File: config.mk
export PLATFORM = asap7
export DESIGN_NAME = uart_rx_word_fifo
export DESIGN_NICKNAME = d
export VERILOG_FILES = /design/src/rtl/uart_rx_word_fifo.sv
export SDC_FILE = /design/constraint.sdc
export NUM_CORES = 1
export LEC_CHECK = 0
export ABC_CLOCK_PERIOD_IN_PS = 690
export BUFFER_PORTS_ARGS = -buffer_cell BUFx2_ASAP7_75t_R
export CORE_ASPECT_RATIO = 1.75
export CORE_MARGIN = 1
export CORE_UTILIZATION = 40
export CORNER = WC
export CTS_CLUSTER_SIZE = 16
export DETAILED_ROUTE_END_ITERATION = 7
export PLACE_DENSITY = 0.64
export SLEW_MARGIN = 30
export SYNTH_ARGS = -nofsm -noshare
export SYNTH_HDL_FRONTEND = slang
export SYNTH_SLANG_ARGS = --single-unit
File: constraint.sdc
# times in ps, capacitances in fF
create_clock -name clk -period 690 [get_ports clk]
set_clock_uncertainty 10 [all_clocks]
set_input_delay 103.5 -clock clk [delete_from_list [all_inputs] [get_ports clk]]
set_output_delay 103.5 -clock clk [all_outputs]
set_load 0.5 [all_outputs]
File: src/rtl/uart_rx_word_fifo.sv
// Packs received UART bytes little-endian into 32-bit words and queues them in a show-ahead FIFO.
// A framing error drops the partial word. An overflow drops the completed word and sets a sticky flag.
module uart_rx_word_fifo #(
  parameter int DEPTH = 4
) (
  input  logic                     clk,
  input  logic                     rstn,
  input  logic [7:0]               rdata,
  input  logic                     rdata_ready,
  input  logic                     ferr,
  input  logic                     clear,
  output logic [31:0]              word,
  output logic                     word_valid,
  input  logic                     word_ready,
  output logic [$clog2(DEPTH):0]   count,
  output logic                     overflow
);
  localparam int AW = $clog2(DEPTH);
  localparam logic [AW:0] FULL = (AW+1)'(DEPTH);

  typedef enum logic [1:0] {B0, B1, B2, B3} idx_t;

  idx_t            idx;
  logic [2:0][7:0] asm_q;
  logic [31:0]     mem [DEPTH];
  logic [AW-1:0]   wr_ptr, rd_ptr;
  logic            accept, complete, pop, wr_en;
  logic [AW:0]     count_nxt;

  assign accept   = rdata_ready & ~ferr & ~clear;
  assign complete = accept & (idx == B3);
  assign pop      = word_valid & word_ready & ~clear;
  // A full FIFO still takes the word when the head leaves on the same edge.
  assign wr_en    = complete & ((count != FULL) | pop);
  assign word     = mem[rd_ptr];

  always_comb begin
    count_nxt = count + (AW+1)'(wr_en) - (AW+1)'(pop);
  end

  always_ff @(posedge clk or negedge rstn) begin
    if (!rstn) begin
      idx        <= B0;
      asm_q      <= '0;
      wr_ptr     <= '0;
      rd_ptr     <= '0;
      count      <= '0;
      word_valid <= 1'b0;
      overflow   <= 1'b0;
    end else if (clear) begin
      idx        <= B0;
      wr_ptr     <= '0;
      rd_ptr     <= '0;
      count      <= '0;
      word_valid <= 1'b0;
      overflow   <= 1'b0;
    end else begin
      if (ferr) begin
        idx <= B0;
      end else if (accept) begin
        case (idx)
          B0:      asm_q[0] <= rdata;
          B1:      asm_q[1] <= rdata;
          B2:      asm_q[2] <= rdata;
          default: ;
        endcase
        idx <= idx_t'(idx + 2'd1);
      end
      if (complete && !wr_en) overflow <= 1'b1;
      if (wr_en) wr_ptr <= wr_ptr + AW'(1);
      if (pop)   rd_ptr <= rd_ptr + AW'(1);
      count      <= count_nxt;
      word_valid <= (count_nxt != '0);
    end
  end

  // Storage is intentionally left unreset; word is meaningless while word_valid is low.
  always_ff @(posedge clk) begin
    if (wr_en) mem[wr_ptr] <= {rdata, asm_q[2], asm_q[1], asm_q[0]};
  end

endmodule

==> flow_summary.ini, run 1 <==
[die]
die-area_um2 = 344
fp.dieW_um = 14.5
placeableCoreArea_um2 = 268
floorplan.rows = 80
fp.dieH_um = 23.8
starting_density_pct = 40.5
top_level_ports = 51

[routing]
drt-vias-per-instance = 6.40
vias = 6763
routed_wire_length_per_instance_um = 1.94
detail_route.iter0.violations = 169
drtPass1Iterations = 2
drtAntennaViolNets = 0
totalWireLength_um = 2050
drc_errors = 0

[synth]
synth.cell_area_um2 = 109
netlist-cell-type-count = 32
flops_latches_synth = 163
synth_largest_area_cell = DFFHQNx1_ASAP7_75t_R
synth_area_per_cell_um2 = 0.133
synthCells = 815
ys.warnings.count = 1
synth.area.top_cells = DFFHQNx1_ASAP7_75t_R, DFFASRHQNx1_ASAP7_75t_R, NAND2x1_ASAP7_75t_R
synth-seq-area-share_pct = 46.6
yosysTopAreaCellShare_pct = 34.3

[worst_setup_path]
reg2regPathDepth = 9
rr_endpoint = word_valid$_DFF_PN0_
critPathArrivalTime_ps = 505
worst-path-max-fanout = 57
crit-reg2reg-launch = idx[0]$_DFFE_PN0P_
worst_reg2reg_setup_slack_ps = 150
timing.critical_path.from_type = flip-flop
worstSetupEndpointType = output port
timing.setup.critical_path_class = reg -> out
required_ps = 577

[placement]
buffer_ports.inserted = 50
place.gp.congestion = 0.541
hpwl_um = 1360
placed_cell_area_um2 = 115

[min_path]
hold_path_class = in -> async

[clock_network]
h-tree-depth = 4
cts.sink_count = 163
clock_latency_ps = 116
postCtsSetupRepairBufs = 0
cts.clk_slew.worst_paths_ps = 18
clk_path_buf_depth = 2
cts.root.buffer_cell = BUFx8_ASAP7_75t_R
cts_repair_resize_count = 0
clock_tree_from_tritoncts = done
cts_inserted_buffers = 17

[global_route]
number_of_global_route_vias_before_repair = 6150
grt_max_degree = 71
grt_pass1_wl_um = 3210
overflow = 0
grt_use_total_pct = 7.48

[pwr]
power_density_nw_per_um2 = 4720
ir_worst_vdd_mv = 1.81
power.switching_fraction_pct = 24.7
power_switching_w = 0.000144
comb_power_share_pct = 15.5
cellInternalPower_w = 0.000436
part_of_the_total_power_dissipated_in_sequential_elements_pct = 41.2
share_clk_of_total_power_pct = 43.3
p_leak_nw = 1630

[timing]
max_freq_mhz = 1620
setup_viol = 0
finalSetupTns_ps = 0
drv_slew = 0
worstMarginPinSlew_ps = 204
rsz0062_at_grt = false
max_slew_margin_pct = 36.2
min_period_ps = 618
hold_violations = 0
fin_crit_share_pct = 89.6

[cells_and_area]
mostFrequentLayoutCell = DFFHQNx1_ASAP7_75t_R
post_route_cells_drive_above_1_share_pct = 32.6
antenna-diode-count = 0
fin_nets = 899
multiInputGateArea_um2 = 49.9
filler_cell_count = 1408
mostFrequentLayoutCells = DFFHQNx1_ASAP7_75t_R, NAND2x1_ASAP7_75t_R, AO21x1_ASAP7_75t_R
area_of_all_placed_cells_without_fillers_um2 = 123
post-route-util_pct = 45.9
seq_cell_area_um2 = 50.6
layout-area-overhead-vs-synth_pct = 13.2

[run_status]
outcome = complete, no violations

[run]
cap_violations = 0
## worst max-delay path by stage
stage | from | to | slack [ps] | depth (start not counted)
floorplan | clear | word_valid$_DFF_PN0_ | 169 | 10
global placement | clear | word_valid$_DFF_PN0_ | 122 | 10
detailed placement | clear | word_valid$_DFF_PN0_ | 118 | 10
CTS | rd_ptr[1]$_DFFE_PN0P_ | word[23] | 72 | 5
global route | rd_ptr[0]$_DFFE_PN0P_ | word[12] | 50 | 5
finish | rd_ptr[0]$_DFFE_PN0P_ | word[12] | 72 | 5
## sequential cells by signal, summed over array words and instances (netlist names)
register / count
asm_q: 24
count: 3
idx: 2
mem: 128
overflow: 1
rd_ptr: 2
word_valid: 1
wr_ptr: 2
## critical path, cell delays in order (launching register included)
cell,delay (ps)
DFFASRHQNx1_ASAP7_75t_R,112
BUFx5_ASAP7_75t_R,105
NAND2x1_ASAP7_75t_R,26
OA211x2_ASAP7_75t_R,57
AO21x1_ASAP7_75t_R,38
BUFx2_ASAP7_75t_R,30
## power by group through the flow
stage                     combinational, W  clock, W  sequential [W]
after global routing             0.0000958  0.000262        0.000240
after floorplan                  0.0000688         0        0.000243
after CTS                        0.0000913  0.000254        0.000240
final                            0.0000902  0.000251        0.000240
after global placement           0.0000907         0        0.000246
after detailed placement         0.0000908         0        0.000245
## cell families after synthesis
| logic type | after synthesis | share of synthesized area [%] |
|---|---|---|
| AOI/OAI and AO/OA | 264 | 24.9 |
| and+or+nand+nor | 247 | 20.1 |
| DFF | 163 | 46.6 |
| buffers and inverters | 134 | 7.45 |
| xor gates and xnor gates | 5 | 0.738 |
| adders and majority gates | 1 | 0.188 |
| other | 1 | 0.0403 |
## cell type report
class,count,area share (%)
tap,160,3.79
multi-input combinational,517,40.6
clock inverter,2,0.119
tie,35,1.24
inverter,80,2.86
sequential,163,41.1
clock buffer,30,5.68
timing repair buffer,70,4.59
## metal layers
| metal | vias to the layer above | wire, um | track usage (%) |
|---|---|---|---|
| M6 | 0 | 0 | 0 |
| M2 | 3728 | 763 | 15.4 |
| M1 | 2753 | - | - |
| M7 | - | 0 | 0 |
| M4 | 42 | 128 | 2.31 |
| M3 | 240 | 1110 | 16.4 |
| M5 | 0 | 43 | 2.07 |
## stage by stage
step | cells | power [W] | hold slack, ps | worst slack [ps]
after CTS | 1053 | 0.000585 | 14.7 | 72.3
final | 1057 | 0.000581 | 14.7 | 71.5
after detailed placement | 1020 | 0.000336 | 69.7 | 118
after floorplan | 849 | 0.000311 | 65.3 | 169
after global placement | 1020 | 0.000336 | 68.8 | 122
after global routing | 1057 | 0.000598 | 12.3 | 50.1
## Yosys cell counts
| cell | count |
|---|---|
| AND2x2_ASAP7_75t_R | 66 |
| AND3x1_ASAP7_75t_R | 5 |
| AND4x2_ASAP7_75t_R | 3 |
| AO211x2_ASAP7_75t_R | 2 |
| AO21x1_ASAP7_75t_R | 102 |
| AO21x2_ASAP7_75t_R | 1 |
| AO22x1_ASAP7_75t_R | 1 |
| AOI211x1_ASAP7_75t_R | 1 |
| AOI21x1_ASAP7_75t_R | 47 |
| BUFx12f_ASAP7_75t_R | 2 |
| BUFx2_ASAP7_75t_R | 42 |
| BUFx3_ASAP7_75t_R | 8 |
| BUFx6f_ASAP7_75t_R | 2 |
| DFFASRHQNx1_ASAP7_75t_R | 35 |
| DFFHQNx1_ASAP7_75t_R | 128 |
| FAx1_ASAP7_75t_R | 1 |
| INVx1_ASAP7_75t_R | 79 |
| INVx2_ASAP7_75t_R | 1 |
| NAND2x1_ASAP7_75t_R | 103 |
| NOR2x1_ASAP7_75t_R | 59 |
| NOR3x1_ASAP7_75t_R | 1 |
| OA211x2_ASAP7_75t_R | 34 |
| OA21x2_ASAP7_75t_R | 74 |
| OA33x2_ASAP7_75t_R | 1 |
| OAI21x1_ASAP7_75t_R | 1 |
| OR2x2_ASAP7_75t_R | 1 |
| OR3x1_ASAP7_75t_R | 6 |
| OR4x2_ASAP7_75t_R | 1 |
| OR5x1_ASAP7_75t_R | 1 |
| OR5x2_ASAP7_75t_R | 1 |
| TIEHIx1_ASAP7_75t_R | 1 |
| XNOR2x2_ASAP7_75t_R | 5 |
## repair_timing
item / 4_1_cts / 5_1_grt
endpoints found under the setup margin: 0 / 0
hold endpoints to repair: 14 / 0
hold buffers: 1 / 0
Power figures use the tool's default switching activity.
==> run 2: changes to the inputs <==
- RECOVER_POWER: not set -> 50
==> flow_summary.ini, run 2 (same netlist as run 1, synthesis figures left out) <==
[worst_setup_path]
max_stage_delay_ps = 113
cp_cell_sequence = BUFx5 -> NAND2x1 -> OA211x2 -> AO21x1 -> BUFx2
worst_reg2reg_setup_slack_ps = 151
worstSetupEndpointType = output port
setup_crit_end = word[12]
path_delay_family = buffers and inverters
crit_slowest_cell = DFFASRHQNx1_ASAP7_75t_R
critPathArrivalTime_ps = 507
timing.critical_path.buf_inv = 2
reg2regPathDepth = 9
worst-path-max-fanout = 57
rr_endpoint = word_valid$_DFF_PN0_
critPathLaunch = rd_ptr[0]$_DFFE_PN0P_
required_ps = 577
timing.critical_path.from_type = flip-flop
crit-reg2reg-launch = idx[0]$_DFFE_PN0P_
critical_path_depth = 5
timing.setup.critical_path_class = reg -> out

[cells_and_area]
mostFrequentLayoutCells = DFFHQNx1_ASAP7_75t_R, AO21x1_ASAP7_75t_R, NAND2x1_ASAP7_75t_R
fin_nets = 899
largestRegisters = mem (128), asm_q (24), count (3)
antenna-diode-count = 0
registers.top_by_ff_count = mem
final_cell_count_no_fill = 1057
area_of_all_placed_cells_without_fillers_um2 = 123
layout-area-overhead-vs-synth_pct = 13.0
mostFrequentLayoutCell = DFFHQNx1_ASAP7_75t_R
post_route_cells_drive_above_1_share_pct = 32.1
largest_register_ff_count = 128

[run]
cap_violations = 0

[routing]
drtAntennaViolNets = 0
routed_wire_length_per_instance_um = 1.94
route.layer.m2.wl_um = 768
drc_errors = 0
detailroute.wirelength.m3_um = 1110
drt-vias-per-instance = 6.40
totalWireLength_um = 2050
vias = 6770
detail_route.iter0.violations = 162
m4_length_um = 125
drtPass1Iterations = 2

[min_path]
hold_path_class = in -> async

[global_route]
number_of_global_route_vias_before_repair = 6150
overflow = 0
grt_pass1_wl_um = 3210
grt_use_total_pct = 7.48
grt_max_degree = 71

[timing]
drv_slew = 0
finalSetupTns_ps = 0
min_period_ps = 620
worstMarginPinSlew_ps = 279
max_slew_margin_pct = 12.9
hold_violations = 0
max_freq_mhz = 1610
rsz0062_at_grt = false
fin_crit_share_pct = 89.9
setup_viol = 0

[die]
fp.dieW_um = 14.5
starting_density_pct = 40.5
floorplan.rows = 80
fp.dieH_um = 23.8
placeableCoreArea_um2 = 268
die-area_um2 = 344
top_level_ports = 51

[clock_network]
postCtsSetupRepairBufs = 0
cts.root.buffer_cell = BUFx8_ASAP7_75t_R
h-tree-depth = 4
cts_inserted_buffers = 17
cts.sink_count = 163
clk_path_buf_depth = 2
cts.clk_slew.worst_paths_ps = 18
clock_latency_ps = 116
clock_tree_from_tritoncts = done

[run_status]
outcome = complete, no violations

[placement]
hpwl_um = 1360
placed_cell_area_um2 = 115
placed_cells = 1020
buffer_ports.inserted = 50
place.gp.congestion = 0.541

[pwr]
p_leak_nw = 1610
power_density_nw_per_um2 = 4730
ir_worst_vdd_mv = 1.81
-- run 2: stage by stage --
| step | total power, W | hold slack [ps] | setup WS (ps) | util (%) |
|---|---|---|---|---|
| after floorplan | 0.000311 | 65.3 | 169 | - |
| after global placement | 0.000336 | 68.8 | 122 | 43.0 |
| after detailed placement | 0.000336 | 69.7 | 118 | 43.0 |
| after CTS | 0.000585 | 14.7 | 72.3 | 45.7 |
| after global routing | 0.000598 | 12.3 | 50.1 | 45.8 |
| final | 0.000581 | 15.4 | 69.9 | 45.8 |
-- run 2: worst register-to-register path, stage delays in order (launching register included) --
cell and delay [ps]:
DFFASRHQNx1_ASAP7_75t_R 114, INVx1_ASAP7_75t_R 47, AND4x2_ASAP7_75t_R 66, AO22x1_ASAP7_75t_R 44
AND2x2_ASAP7_75t_R 37, FAx1_ASAP7_75t_R 26, XNOR2x2_ASAP7_75t_R 52, XNOR2x2_ASAP7_75t_R 56
AND2x2_ASAP7_75t_R 32, AOI21x1_ASAP7_75t_R 17
-- run 2: power by group --
part,switching [W],leakage (nW),total (W),internal (W)
logic,0.0000415,1000,0.0000902,0.0000477
clock network,0.0000875,149,0.000251,0.000164
registers,0.0000148,464,0.000240,0.000224
total,0.000144,1610,0.000581,0.000436
-- run 2: worst min-delay path by stage --
stage | startpoint | end | slack, ps | cells past startpoint
after floorplan | rstn | asm_q[0]$_DFFE_PN0P_ | 65 | 0
after global placement | mem[1][21]$_DFFE_PP_ | mem[1][21]$_DFFE_PP_ | 69 | 1
after detailed placement | mem[1][0]$_DFFE_PP_ | mem[1][0]$_DFFE_PP_ | 70 | 1
after CTS | clear | word_valid$_DFF_PN0_ | 15 | 2
after global routing | rstn | overflow$_DFFE_PN0P_ | 12 | 2
final | rstn | overflow$_DFFE_PN0P_ | 15 | 2
-- run 2: cell type report --
cell class | count | area (um2)
clock inverter | 2 | 0.146
timing repair buffer | 70 | 5.53
tap | 160 | 4.67
tie | 35 | 1.53
clock buffer | 30 | 6.98
fill | 1417 | 145
sequential | 163 | 50.6
multi-input combinational | 517 | 49.9
inverter | 80 | 3.51
-- run 2: layer usage --
metal	global-route usage, %	share of wire, %	up-vias
M1	-	-	2753
M2	15.4	37	3754
M3	16.4	54	221
M4	2.31	6.1	42
M5	2.07	2.1	0
M6	0	0	0
M7	0	0	-
-- run 2: repair_timing --
| item | in CTS | in global routing |
|---|---|---|
| hold buffers | 1 | 0 |
| gates resized for setup | 0 | 0 |
| endpoints found under the hold margin | 14 | 0 |
